[config.mk]
export PLATFORM = asap7
export DESIGN_NAME = tomasulo_exec_units
export DESIGN_NICKNAME = d
export VERILOG_FILES = /design/src/rtl/tomasulo_exec_units.sv
export SDC_FILE = /design/constraint.sdc
export NUM_CORES = 1
export LEC_CHECK = 0
export ABC_AREA = 1
export BUFFER_PORTS_ARGS = -buffer_cell BUFx2_ASAP7_75t_R
export CAP_MARGIN = 20
export CORE_MARGIN = 1.5
export CORE_UTILIZATION = 30
export CORNER = BC
export DETAILED_ROUTE_END_ITERATION = 8
export PLACE_DENSITY = 0.59
export SLEW_MARGIN = 10
export SYNTH_ARGS = -nofsm -noshare
export SYNTH_HDL_FRONTEND = slang
export SYNTH_SLANG_ARGS = --single-unit
[constraint.sdc]
# times in ps, capacitances in fF
create_clock -name Clock -period 1690 [get_ports Clock]
set_clock_uncertainty 5 [all_clocks]
set_input_delay 253.5 -clock Clock [delete_from_list [all_inputs] [get_ports Clock]]
set_output_delay 253.5 -clock Clock [all_outputs]
set_load 0.5 [all_outputs]
[src/rtl/tomasulo_exec_units.sv]
// Tomasulo execution back end: an add/sub unit, a mul/div unit and the
// combinational CDB select mux. Each unit latches its operands on an
// accepted Run, counts down a fixed op latency, then holds its result and
// label with Done high until the controller drops Run.
//
// Handshake: Run is a level request. IDLE with Run=1 accepts on that edge.
// Dropping Run while BUSY aborts the op. In DONE, Done stays high while Run
// stays high; the first edge with Run=0 clears Done and returns to IDLE.
// The next op can be accepted no earlier than the following edge.

module tomasulo_fu #(
  parameter int WIDTH     = 12,
  parameter int LABEL_W   = 2,
  parameter int LAT_OP0   = 2,  // latency when Op[0]=0 (ADD or MUL)
  parameter int LAT_OP1   = 2,  // latency when Op[0]=1 (SUB or DIV)
  parameter bit IS_MULDIV = 1'b0
) (
  input  logic               i_clk,
  input  logic               i_rst,
  input  logic               i_run,
  input  logic [WIDTH-1:0]   i_rx,
  input  logic [WIDTH-1:0]   i_ry,
  input  logic               i_op_sel,
  input  logic [LABEL_W-1:0] i_label,
  output logic [WIDTH-1:0]   o_result,
  output logic               o_done,
  output logic [LABEL_W-1:0] o_label,
  output logic [1:0]         o_state
);

  localparam int MAX_LAT = (LAT_OP0 > LAT_OP1) ? LAT_OP0 : LAT_OP1;
  localparam int CNT_W   = $clog2(MAX_LAT + 1);

  typedef enum logic [1:0] {
    S_IDLE = 2'd0,
    S_BUSY = 2'd1,
    S_DONE = 2'd2
  } state_t;

  state_t             r_state;
  state_t             w_state_nx;
  logic               w_load;
  logic               w_finish;
  logic [CNT_W-1:0]   r_cnt;
  logic [WIDTH-1:0]   r_rx;
  logic [WIDTH-1:0]   r_ry;
  logic               r_op;
  logic [LABEL_W-1:0] r_label;
  logic [WIDTH-1:0]   r_result;
  logic [LABEL_W-1:0] r_label_out;
  logic [WIDTH-1:0]   w_result;

  // State register
  always_ff @(posedge i_clk) begin
    if (i_rst) r_state <= S_IDLE;
    else       r_state <= w_state_nx;
  end

  // Next state: accept in IDLE, abort or complete in BUSY, release in DONE
  always_comb begin
    w_state_nx = r_state;
    w_load     = 1'b0;
    w_finish   = 1'b0;
    case (r_state)
      S_IDLE: begin
        if (i_run) begin
          w_state_nx = S_BUSY;
          w_load     = 1'b1;
        end
      end
      S_BUSY: begin
        if (!i_run) begin
          w_state_nx = S_IDLE;
        end else if (r_cnt == '0) begin
          w_state_nx = S_DONE;
          w_finish   = 1'b1;
        end
      end
      S_DONE: begin
        if (!i_run) w_state_nx = S_IDLE;
      end
      default: w_state_nx = S_IDLE;
    endcase
  end

  // Datapath from latched operands only, so input changes while BUSY are ignored
  generate
    if (IS_MULDIV) begin : g_muldiv
      always_comb begin
        w_result = '0;
        if (!r_op)            w_result = r_rx * r_ry;
        else if (r_ry == '0)  w_result = '1;
        else                  w_result = r_rx / r_ry;
      end
    end else begin : g_addsub
      always_comb begin
        w_result = '0;
        if (r_op) w_result = r_rx - r_ry;
        else      w_result = r_rx + r_ry;
      end
    end
  endgenerate

  // Operand latch, latency counter and result/label registers.
  // Counter loads LAT-1 so Done rises exactly LAT edges after the accept.
  always_ff @(posedge i_clk) begin
    if (i_rst) begin
      r_cnt       <= '0;
      r_rx        <= '0;
      r_ry        <= '0;
      r_op        <= 1'b0;
      r_label     <= '0;
      r_result    <= '0;
      r_label_out <= '0;
    end else begin
      if (w_load) begin
        r_rx    <= i_rx;
        r_ry    <= i_ry;
        r_op    <= i_op_sel;
        r_label <= i_label;
        r_cnt   <= i_op_sel ? CNT_W'(LAT_OP1 - 1) : CNT_W'(LAT_OP0 - 1);
      end else if (r_state == S_BUSY && r_cnt != '0) begin
        r_cnt <= r_cnt - 1'b1;
      end
      if (w_finish) begin
        r_result    <= w_result;
        r_label_out <= r_label;
      end
    end
  end

  assign o_result = r_result;
  assign o_label  = r_label_out;
  assign o_done   = (r_state == S_DONE);
  assign o_state  = r_state;

endmodule

module tomasulo_exec_units #(
  parameter int WIDTH      = 12,
  parameter int LABEL_W    = 2,
  parameter int ADDSUB_LAT = 2,
  parameter int MUL_LAT    = 4,
  parameter int DIV_LAT    = 6
) (
  input  logic               Clock,
  input  logic               Reset,
  input  logic               Run_AddSub,
  input  logic [WIDTH-1:0]   Rx_AddSub,
  input  logic [WIDTH-1:0]   Ry_AddSub,
  input  logic [2:0]         Op_AddSub,
  input  logic [LABEL_W-1:0] Label_AddSub,
  output logic [WIDTH-1:0]   Result_AddSub,
  output logic               Done_AddSub,
  output logic [LABEL_W-1:0] Label_AddSub_out,
  input  logic               Run_MulDiv,
  input  logic [WIDTH-1:0]   Rx_MulDiv,
  input  logic [WIDTH-1:0]   Ry_MulDiv,
  input  logic [2:0]         Op_MulDiv,
  input  logic [LABEL_W-1:0] Label_MulDiv,
  output logic [WIDTH-1:0]   Result_MulDiv,
  output logic               Done_MulDiv,
  output logic [LABEL_W-1:0] Label_MulDiv_out,
  input  logic [1:0]         CDB_Control,
  output logic [WIDTH-1:0]   CDB,
  output logic [1:0]         Dbg_State_AddSub,
  output logic [1:0]         Dbg_State_MulDiv
);

  // Only Op[0] selects the operation; the upper opcode bits are don't-care
  logic w_unused_op;
  assign w_unused_op = ^{Op_AddSub[2:1], Op_MulDiv[2:1]};

  tomasulo_fu #(
    .WIDTH(WIDTH), .LABEL_W(LABEL_W),
    .LAT_OP0(ADDSUB_LAT), .LAT_OP1(ADDSUB_LAT), .IS_MULDIV(1'b0)
  ) u_addsub (
    .i_clk(Clock), .i_rst(Reset), .i_run(Run_AddSub),
    .i_rx(Rx_AddSub), .i_ry(Ry_AddSub), .i_op_sel(Op_AddSub[0]),
    .i_label(Label_AddSub), .o_result(Result_AddSub), .o_done(Done_AddSub),
    .o_label(Label_AddSub_out), .o_state(Dbg_State_AddSub)
  );

  tomasulo_fu #(
    .WIDTH(WIDTH), .LABEL_W(LABEL_W),
    .LAT_OP0(MUL_LAT), .LAT_OP1(DIV_LAT), .IS_MULDIV(1'b1)
  ) u_muldiv (
    .i_clk(Clock), .i_rst(Reset), .i_run(Run_MulDiv),
    .i_rx(Rx_MulDiv), .i_ry(Ry_MulDiv), .i_op_sel(Op_MulDiv[0]),
    .i_label(Label_MulDiv), .o_result(Result_MulDiv), .o_done(Done_MulDiv),
    .o_label(Label_MulDiv_out), .o_state(Dbg_State_MulDiv)
  );

  // CDB select; unused codes drive zero so the bus is never undefined
  always_comb begin
    CDB = '0;
    case (CDB_Control)
      2'b01:   CDB = Result_AddSub;
      2'b10:   CDB = Result_MulDiv;
      default: CDB = '0;
    endcase
  end

endmodule

==> flow_summary.toml, run 1 <==
[status]
outcome = "complete, no violations"

[grt]
grt_pass1_vias = 14492
grt_use_total_pct = 7.15
grt_pass1_wl_mm = 7.91
grt-ovfl-total = 0
grt_max_degree = 75

[synth]
syn-instance-count = 1897
syn_area_per_cell_um2 = 0.110
synthFlopType = "DFFHQNx1"
synth_top_area_share_pct = 12.7
synth_seq_cells = 91
synth.distinct_cells = 39
yosysSeqAreaShare_pct = 12.7
yosysWarnings = 1
synth_nets = 2017
syn_area_um2 = 209
synthTopCellsByArea = "DFFHQNx1 (13%), AOI21x1 (11%), NOR2x1 (11%)"
synth.largest_area_cell = "DFFHQNx1"
ys_async_sr_fraction_pct = 0

[floorplanning]
die_x_um = 29.4
die_h_um = 29.4
io_pins = 110
fp-row-count = 97
initial_core_util_pct = 30.3
die_area_um2 = 864
coreArea_um2 = 690

[job]
cap_violations = 0

[sta]
fin_crit_ps = 1615
worstMarginPinSlew_ps = 226
hold_viol_final = 0
grt_setup_unrepaired = "false"
relSlewSlack_pct = 29.3
fin_tns_setup_ps = 0
finalSetupViolCount = 0
fmax_mhz = 619
finalMaxSlewViolations = 0
fin_crit_sh_pct = 95.6

[critical_path]
startpoint_type = "flip-flop"
path_buf_inv = 12
cp_slowest_stage_delay_ps = 41
path_class = "flip-flop to flip-flop"
r2r.worst_path.cells = 87
crit_family = "simple AND/OR/NAND/NOR gates"
cp_max_fo = 9
path_common_cell = "NAND2x1"
startpoint = "u_muldiv.r_ry[6]$_SDFFE_PP0P_"
r2r_start = "u_muldiv.r_ry[6]$_SDFFE_PP0P_"
endpoint_kind = "flip-flop"
cpMaxStageDelayCell = "DFFHQNx1"
cp.required_ps = 1729
cp_data_arrival_time_ps = 1654
path_depth = 87

[cts]
clk_latency_ps = 46
cts_hold_buf = 0
cts.sinks = 91
cts-root-buf = "BUFx8"
cts_tree = "built"
htreeDepth = 3
clockBufferDepth = 2
clkSlewWorstSetupHoldPaths_ps = 16
cts-buffers-inserted = 9

[route]
via_count = 15905
via_per_inst = 7.07
routedWlPerCell_um = 2.28
drtPass1Iterations = 4
drt_wl_total_mm = 5.14
ant_nets = 0
drc_errors = 0
drtIter0Drc = 168

[final_layout]
layout_common_cells = "INVx1 (294), NOR2x1 (251), NAND2x1 (232)"
mostFrequentLayoutCell = "INVx1"
nNetsFinal = 2124
drive_above_1_share_pct = 26.7
antenna_cells = 0
final_area_um2 = 227
area_growth_pct = 8.45

[place]
dpl_cell_area_um2 = 221
port_buffers = 105
gp_congestion = 0.579
hpwl_mm = 4.05

[min_path]
min_from = "u_addsub.o_result[9]$_SDFFE_PP0P_"
min_delay_path_depth = 1
min_path_type = "flip-flop to flip-flop"
[cell usage after synthesis (2+ instances only)]
| library cell | number |
|---|---|
| AND2x2 | 33 |
| AND3x1 | 17 |
| AND4x1 | 2 |
| AO21x1 | 53 |
| AO22x1 | 13 |
| AO32x1 | 4 |
| AOI211x1 | 2 |
| AOI21x1 | 202 |
| BUFx2 | 68 |
| BUFx3 | 5 |
| BUFx4f | 2 |
| BUFx6f | 10 |
| DFFHQNx1 | 91 |
| FAx1 | 56 |
| INVx1 | 295 |
| INVx2 | 4 |
| MAJx2 | 4 |
| NAND2x1 | 233 |
| NAND2x2 | 12 |
| NAND3x1 | 63 |
| NOR2x1 | 251 |
| NOR2x2 | 18 |
| NOR3x1 | 20 |
| OA211x2 | 9 |
| OA21x2 | 128 |
| OAI21x1 | 168 |
| OR2x2 | 3 |
| XNOR2x2 | 12 |
| XOR2x1 | 2 |
| XOR2x2 | 108 |
[cell type report]
class	count	area [um2]
sequential	91	26.5
timing repair buffer	181	14.6
inverter	301	13.3
clock inverter	2	0.175
multi-input combinational	1420	163
clock buffer	13	2.43
tap	243	7.09
fill	3224	463
[state kept, by name, summed over array words and instances (netlist names)]
signal             count
u_muldiv.r_cnt         3
u_muldiv.r_label       2
u_muldiv.o_label       2
u_muldiv.o_state       2
u_addsub.o_label       2
u_addsub.r_op          1
u_addsub.o_result     12
u_muldiv.r_op          1
u_muldiv.r_rx         12
u_muldiv.r_ry         12
u_addsub.r_cnt         2
u_muldiv.o_result     12
u_addsub.r_ry         12
u_addsub.r_rx         12
u_addsub.r_label       2
u_addsub.o_state       2
[timing repair]
item                                    in CTS  in global routing
setup buffers                                8                 23
cloned                                       0                  0
pin swaps                                    4                  8
endpoints found under the setup margin       1                  2
resized for setup                            1                  2
[metrics by stage]
| stage | std cells | utilization (%) | setup WS (ps) | hold slack (ps) |
|---|---|---|---|---|
| after floorplan | 1897 | - | 0.857 | 30.1 |
| final | 2251 | 32.9 | 74.9 | 32.1 |
| after global routing | 2251 | 32.9 | 0.874 | 33.6 |
| after detailed placement | 2205 | 32.0 | -37.9 | 31.5 |
| after global placement | 2205 | 32.0 | -24.4 | 31.1 |
| after CTS | 2228 | 32.5 | 0.820 | 32.3 |
[cell families after synthesis]
kind of cell	count (synthesis)	synth area share, %
AOI/OAI and AO/OA	583	31.1
xor gates and xnor gates	122	9.37
adders and majority gates	60	5.72
buffers and inverters	386	9.76
DFF	91	12.7
and+or+nand+nor	655	31.3
[metal layers]
layer	vias up	GRT usage, %	routed length (um)
M1	6136	-	-
M2	8974	17.5	2120
M3	745	14.3	2490
M4	50	2.09	493
M5	0	0.657	43
M6	0	0	0
M7	-	0	0
[worst register-to-register path: cells and delay by family (launching register included)]
kind / cells / stage delay (ps)
adder cells (fa/ha/maj): 9 / 247
flip-flops: 1 / 41
buffers and inverters: 12 / 200
AO/OA/AOI/OAI: 26 / 392
XOR/XNOR: 1 / 25
AND/OR/NAND/NOR: 39 / 704
[final timing paths]
path                                                          end  slack, ps
worst max register to register  u_muldiv.o_result[0]$_SDFFE_PP0P_         75
worst min register to register  u_addsub.o_result[9]$_SDFFE_PP0P_         32
worst min-delay path            u_addsub.o_result[9]$_SDFFE_PP0P_         32
worst max-delay path            u_muldiv.o_result[0]$_SDFFE_PP0P_         75
Power of run 1 is not shown: default switching activity piles up to over one toggle a cycle in this logic, so the estimate is an artifact.
==> run 2: changes to the inputs <==
Settings changed: ABC_AREA 1 to 0.
==> run 2 against run 1 <==
  * Sequential share of layout area rose by 1.0 points
  * Core utilization is 0.080 points lower
  * Synthesized area is 7.4% lower
  * Count of clock-buffer cells in the layout is 1 lower
  * Worst setup slack got worse by 50 ps
  * Final area down 7.9%
  * First-iteration DRC count grew 110%
  * Worst hold slack better by 4.5 ps
  * Routed wire length shrank 2.1%
  * Final cell count shrank 14%
==> flow_summary.toml, run 2 <==
[status]
outcome = "complete, no violations"

[sta]
finalMaxSlewViolations = 0
relSlewSlack_pct = 31.8
worstMarginPinSlew_ps = 218
finalSetupViolCount = 0
grt_setup_unrepaired = "true"
hold-worst-slack_ps = 36.5
fmax_mhz = 601
hold_viol_final = 0
fin_crit_sh_pct = 98.5
fin_crit_ps = 1665

[synth]
yosysMostFrequentCell = "INVx1"
synthTopCellsByArea = "DFFHQNx1 (14%), XNOR2x2 (8.8%), OA211x2 (7.2%)"
synth.distinct_cells = 54
syn_area_um2 = 194
synth_compound_area_share_pct = 29.7
yosysSeqAreaShare_pct = 13.7
synthFlopType = "DFFHQNx1"
synth_nets = 1746
synth_comb_area_leader = "compound AO/OA/AOI/OAI gates"
synth.largest_area_cell = "DFFHQNx1"
synth_top_area_share_pct = 13.7
ys_async_sr_fraction_pct = 0
yosysWarnings = 1
yosys.area_share.adder_pct = 7.67
synth_seq_cells = 91
synth_simple_gate_area_share_pct = 28.8
syn_area_per_cell_um2 = 0.119
synth-xor-area-share_pct = 11.9
synth_common_cells = "INVx1 (157), OA211x2 (120), NAND2x1 (118), XNOR2x2 (106), BUFx2 (94)"
syn-instance-count = 1626

[grt]
grt_pass1_vias = 13523
grt-ovfl-total = 0
grt_use_total_pct = 7.31
grt_max_degree = 55
grt_pass1_wl_mm = 7.57

[cts]
clockBufferDepth = 2
cts.sinks = 91
cts-buffers-inserted = 9
clk_latency_ps = 45
cts_tree = "built"
htreeDepth = 3
cts-root-buf = "BUFx8"
clkSlewWorstSetupHoldPaths_ps = 18

[critical_path]
cp.required_ps = 1720
path_common_cell = "FAx1"
cp_slowest_stage_delay_ps = 45
path_class = "flip-flop to flip-flop"
r2r_start = "u_muldiv.r_ry[4]$_SDFFE_PP0P_"
startpoint = "u_muldiv.r_ry[4]$_SDFFE_PP0P_"
cp_max_fo = 7
cp_data_arrival_time_ps = 1695
cpMaxStageDelayCell = "DFFHQNx1"
startpoint_type = "flip-flop"
endpoint_kind = "flip-flop"

[place]
hpwl_mm = 3.78
dpl_cell_area_um2 = 203
gp_congestion = 0.570
port_buffers = 105

[job]
cap_violations = 0

[route]
via_per_inst = 8.01
drtPass1Iterations = 4
via_count = 15503
drt_wl_total_mm = 5.04
ant_nets = 0
routedWlPerCell_um = 2.60
drc_errors = 0
drtIter0Drc = 356

[final_layout]
mostFrequentLayoutCell = "INVx1"
antenna_cells = 0
final_area_um2 = 209
drive_above_1_share_pct = 44.3
layout_common_cells = "INVx1 (153), OA211x2 (120), NAND2x1 (118)"
area_growth_pct = 7.89
nNetsFinal = 1818
multiInputGateArea_um2 = 151
regArea_um2 = 26.5
n_fill_cell = 2999

[floorplanning]
fp-row-count = 93
coreArea_um2 = 637
initial_core_util_pct = 30.4
die_h_um = 28.4
die_x_um = 28.4
die_area_um2 = 807
io_pins = 110

[min_path]
min_path_type = "flip-flop to flip-flop"
min_from = "u_addsub.r_cnt[1]$_SDFFE_PP0P_"

[power]
p_leak_nw = 143
p_per_area_nw_per_um2 = 5180
peakVddDrop_uv = 2320
-- run 2: changes by cell type in the layout (fill, tap and decap cells not counted), sizes merged, moves of 82 or more --
cell	previous run	this run
AOI21	202	36
INV	303	159
NAND2	245	119
NOR2	269	90
OA211	9	120
OAI21	168	18
XNOR2	12	115
XOR2	110	28
-- run 2: stage by stage --
step / power (mW) / util (%) / worst slack (ps) / instances / setup TNS [ps]
after floorplan: 0.910 / - / -34.4 / 1626 / -34.4
after detailed placement: 0.981 / 31.8 / -25.8 / 1890 / -25.8
after global placement: 0.975 / 31.8 / -12.4 / 1888 / -12.4
after CTS: 1.06 / 32.5 / 8.08 / 1915 / 0
after global routing: 1.12 / 32.8 / -26.2 / 1936 / -26.2
final: 1.08 / 32.8 / 25.2 / 1936 / 0
-- run 2: logic make-up after synthesis --
| logic type | Yosys count |
|---|---|
| flip-flops | 91 |
| AND/OR/NAND/NOR | 590 |
| adder cells (fa/ha/maj) | 82 |
| AO/OA/AOI/OAI | 449 |
| buffers and inverters | 271 |
| XOR/XNOR | 143 |
-- run 2: where the power goes --
part	internal (mW)	total, mW	switching [mW]
sequential	0.0883	0.0976	0.00931
combinational	0.457	0.915	0.458
clock	0.0351	0.0695	0.0344
-- run 2: final timing paths --
path,endpoint,slack [ps],cells after the start
setup / recovery,u_muldiv.o_result[0]$_SDFFE_PP0P_,25,78
hold / removal,u_addsub.r_cnt[1]$_SDFFE_PP0P_,37,1
setup reg to reg,u_muldiv.o_result[0]$_SDFFE_PP0P_,25,78
hold reg to reg,u_addsub.r_cnt[1]$_SDFFE_PP0P_,37,1
-- run 2: worst max-delay path, delay by kind of cell (launching register included) --
| kind | cells | cell delay [ps] |
|---|---|---|
| buf+inv | 8 | 107 |
| simple gates | 24 | 521 |
| flops | 1 | 45 |
| fa+ha+maj | 9 | 225 |
| compound gates | 29 | 519 |
| xor+xnor | 8 | 216 |
-- run 2: what timing repair did --
action / in CTS / in global routing
hold buffers: 0 / 0
resized for setup: 1 / 4
pin swaps: 6 / 30
setup endpoints to repair: 1 / 1
cloned: 0 / 0
setup buffers: 9 / 21
-- run 2: cell type report --
| type | count | share of cell area [%] |
|---|---|---|
| Multi-Input combinational cell | 1264 | 72.5 |
| Sequential cell | 91 | 12.7 |
| Timing Repair Buffer | 175 | 6.76 |
| Inverter | 157 | 3.32 |
| Tap cell | 233 | 3.25 |
| Clock buffer | 12 | 1.01 |
| Clock inverter | 4 | 0.426 |
-- run 2: layer usage --
metal	GRT usage (%)	up-vias	routed length [um]
M1	-	5759	-
M2	18.0	8759	1980
M3	14.8	919	2490
M4	1.49	66	490
M5	0.991	0	76
M6	0	0	0
M7	0	-	0
Note: power is estimated with default switching activity, not from simulation.
==> run 3: changes to the inputs <==
Settings changed: PLACE_DENSITY 0.59 to 0.58.
Clock period 1690 ps to 1620 ps, I/O delays scaled along.
==> run 3 against run 2 <==
  * Final cell count increased by 0.72%
  * Non-clock buffer count increased by 14
  * Worst hold slack got worse by 0.26 ps
  * Sequential cell count stayed put
  * Critical endpoint unchanged
  * Final area up 0.59%
  * Highest routed layer unchanged
  * First-iteration DRC count down 6.2%
  * Clock power increased by 2%
  * Critical path depth up 1
==> flow_summary.toml, run 3 (synthesis gave the netlist of run 2 again) <==
[status]
outcome = "complete, no violations"

[cts]
cts_hold_buf = 0
clkSlewWorstSetupHoldPaths_ps = 17
clk_latency_ps = 45
clockBufferDepth = 2
cts.sinks = 91
cts_tree = "built"
cts-root-buf = "BUFx8"
htreeDepth = 3
cts-buffers-inserted = 9

[floorplanning]
io_pins = 110
fp-row-count = 93
coreArea_um2 = 637
die_x_um = 28.4
die_h_um = 28.4
die_area_um2 = 807
initial_core_util_pct = 30.4

[grt]
grt_pass1_vias = 13974
grt_pass1_wl_mm = 7.74
grt_max_degree = 76
grt_use_total_pct = 7.51
grt-ovfl-total = 0

[route]
via_per_inst = 8.04
drtIter0Drc = 334
drtPass1Iterations = 4
ant_nets = 0
via_count = 15680
drt_wl_total_mm = 5.19
drc_errors = 0
routedWlPerCell_um = 2.66

[critical_path]
cpMaxStageDelayCell = "DFFHQNx1"
cp_max_fo = 6
path_common_cell = "FAx1"
endpoint_kind = "flip-flop"
cp_data_arrival_time_ps = 1638
startpoint_type = "flip-flop"
path_class = "flip-flop to flip-flop"
cp_slowest_stage_delay_ps = 42
reg2reg_slack_ps = 13
cp.required_ps = 1651

[sta]
hold_viol_final = 0
fin_crit_sh_pct = 99.2
finalMaxSlewViolations = 0
relSlewSlack_pct = 39.2
grt_setup_unrepaired = "true"
finalSetupViolCount = 0
hold-worst-slack_ps = 36.3
fin_crit_ps = 1607
fmax_mhz = 622
worstMarginPinSlew_ps = 195

[final_layout]
mostFrequentLayoutCell = "INVx1"
layout_common_cells = "INVx1 (153), OA211x2 (120), NAND2x1 (118)"
n_fill_cell = 3037
post-route-util_pct = 33.0
drive_above_1_share_pct = 44.6
area_growth_pct = 8.53
antenna_cells = 0
nNetsFinal = 1832

[power]
p_per_area_nw_per_um2 = 5440
peakVddDrop_uv = 1840
p_leak_nw = 144

[place]
gp_congestion = 0.585
port_buffers = 105
hpwl_mm = 3.87

[min_path]
min_path_type = "flip-flop to flip-flop"

[job]
cap_violations = 0
## run 3: cell count changes in the layout (fill, tap and decap cells not counted), sizes merged
cell / before / now
BUF: 187 / 199
INV: 159 / 161
## run 3: final timing paths
check / endpoint / cells past startpoint / from
max: u_muldiv.o_result[0]$_SDFFE_PP0P_ / 79 / u_muldiv.r_ry[5]$_SDFFE_PP0P_
min: u_addsub.r_cnt[1]$_SDFFE_PP0P_ / 1 / u_addsub.r_cnt[1]$_SDFFE_PP0P_
max reg2reg: u_muldiv.o_result[0]$_SDFFE_PP0P_ / 79 / u_muldiv.r_ry[5]$_SDFFE_PP0P_
min reg2reg: u_addsub.r_cnt[1]$_SDFFE_PP0P_ / 1 / u_addsub.r_cnt[1]$_SDFFE_PP0P_
## run 3: area by class of cell
type                    count  area [um2]  share of cell area (%)
multi-input cells        1264         151                    72.0
flip-flops and latches     91        26.5                    12.6
repair buffers            189        15.7                    7.47
inverters                 157        6.93                    3.30
well taps                 233        6.79                    3.23
clock buffers              10        1.81                   0.861
clock inverters             6        1.05                   0.500
## run 3: critical path: cells and delay by family, from the launching register on
family	cells	cell delay (ps)
AOI/OAI and AO/OA	27	471
xor gates and xnor gates	9	230
adders and majority gates	9	216
buffers and inverters	10	125
DFF	1	42
and+or+nand+nor	24	496
## run 3: timing repair
action                                 in CTS  in global routing
resized for setup                           0                  3
endpoints found under the hold margin       0                  0
setup buffers                               0                 20
setup endpoints to repair                   0                  2
## run 3: layer usage
metal | GRT usage [%] | wire length (um) | up-vias
M7 | 0 | 0 | -
M6 | 0 | 0 | 0
M5 | 1.19 | 101 | 0
M4 | 1.37 | 477 | 90
M3 | 15.7 | 2560 | 906
M2 | 18.0 | 2050 | 8901
M1 | - | - | 5783
## run 3: metrics by stage
| stage | power (mW) | TNS [ps] | instances | worst slack (ps) | cell area [um2] |
|---|---|---|---|---|---|
| floorplan | 0.951 | -130 | 1626 | -104 | 194 |
| global placement | 1.04 | 0 | 1911 | 16.4 | 205 |
| detailed placement | 1.05 | 0 | 1913 | 5.39 | 205 |
| CTS | 1.12 | 0 | 1929 | 3.61 | 208 |
| global route | 1.18 | -33.1 | 1950 | -33.1 | 210 |
| finish | 1.14 | 0 | 1950 | 13.5 | 210 |
## run 3: where the power goes
part           leakage [nW]  total [mW]  internal, mW  switching [mW]
Sequential             14.7       0.102        0.0920         0.00984
Clock                  2.16      0.0706        0.0328          0.0378
Combinational           127       0.971         0.488           0.482
Total                   144        1.14         0.613           0.530
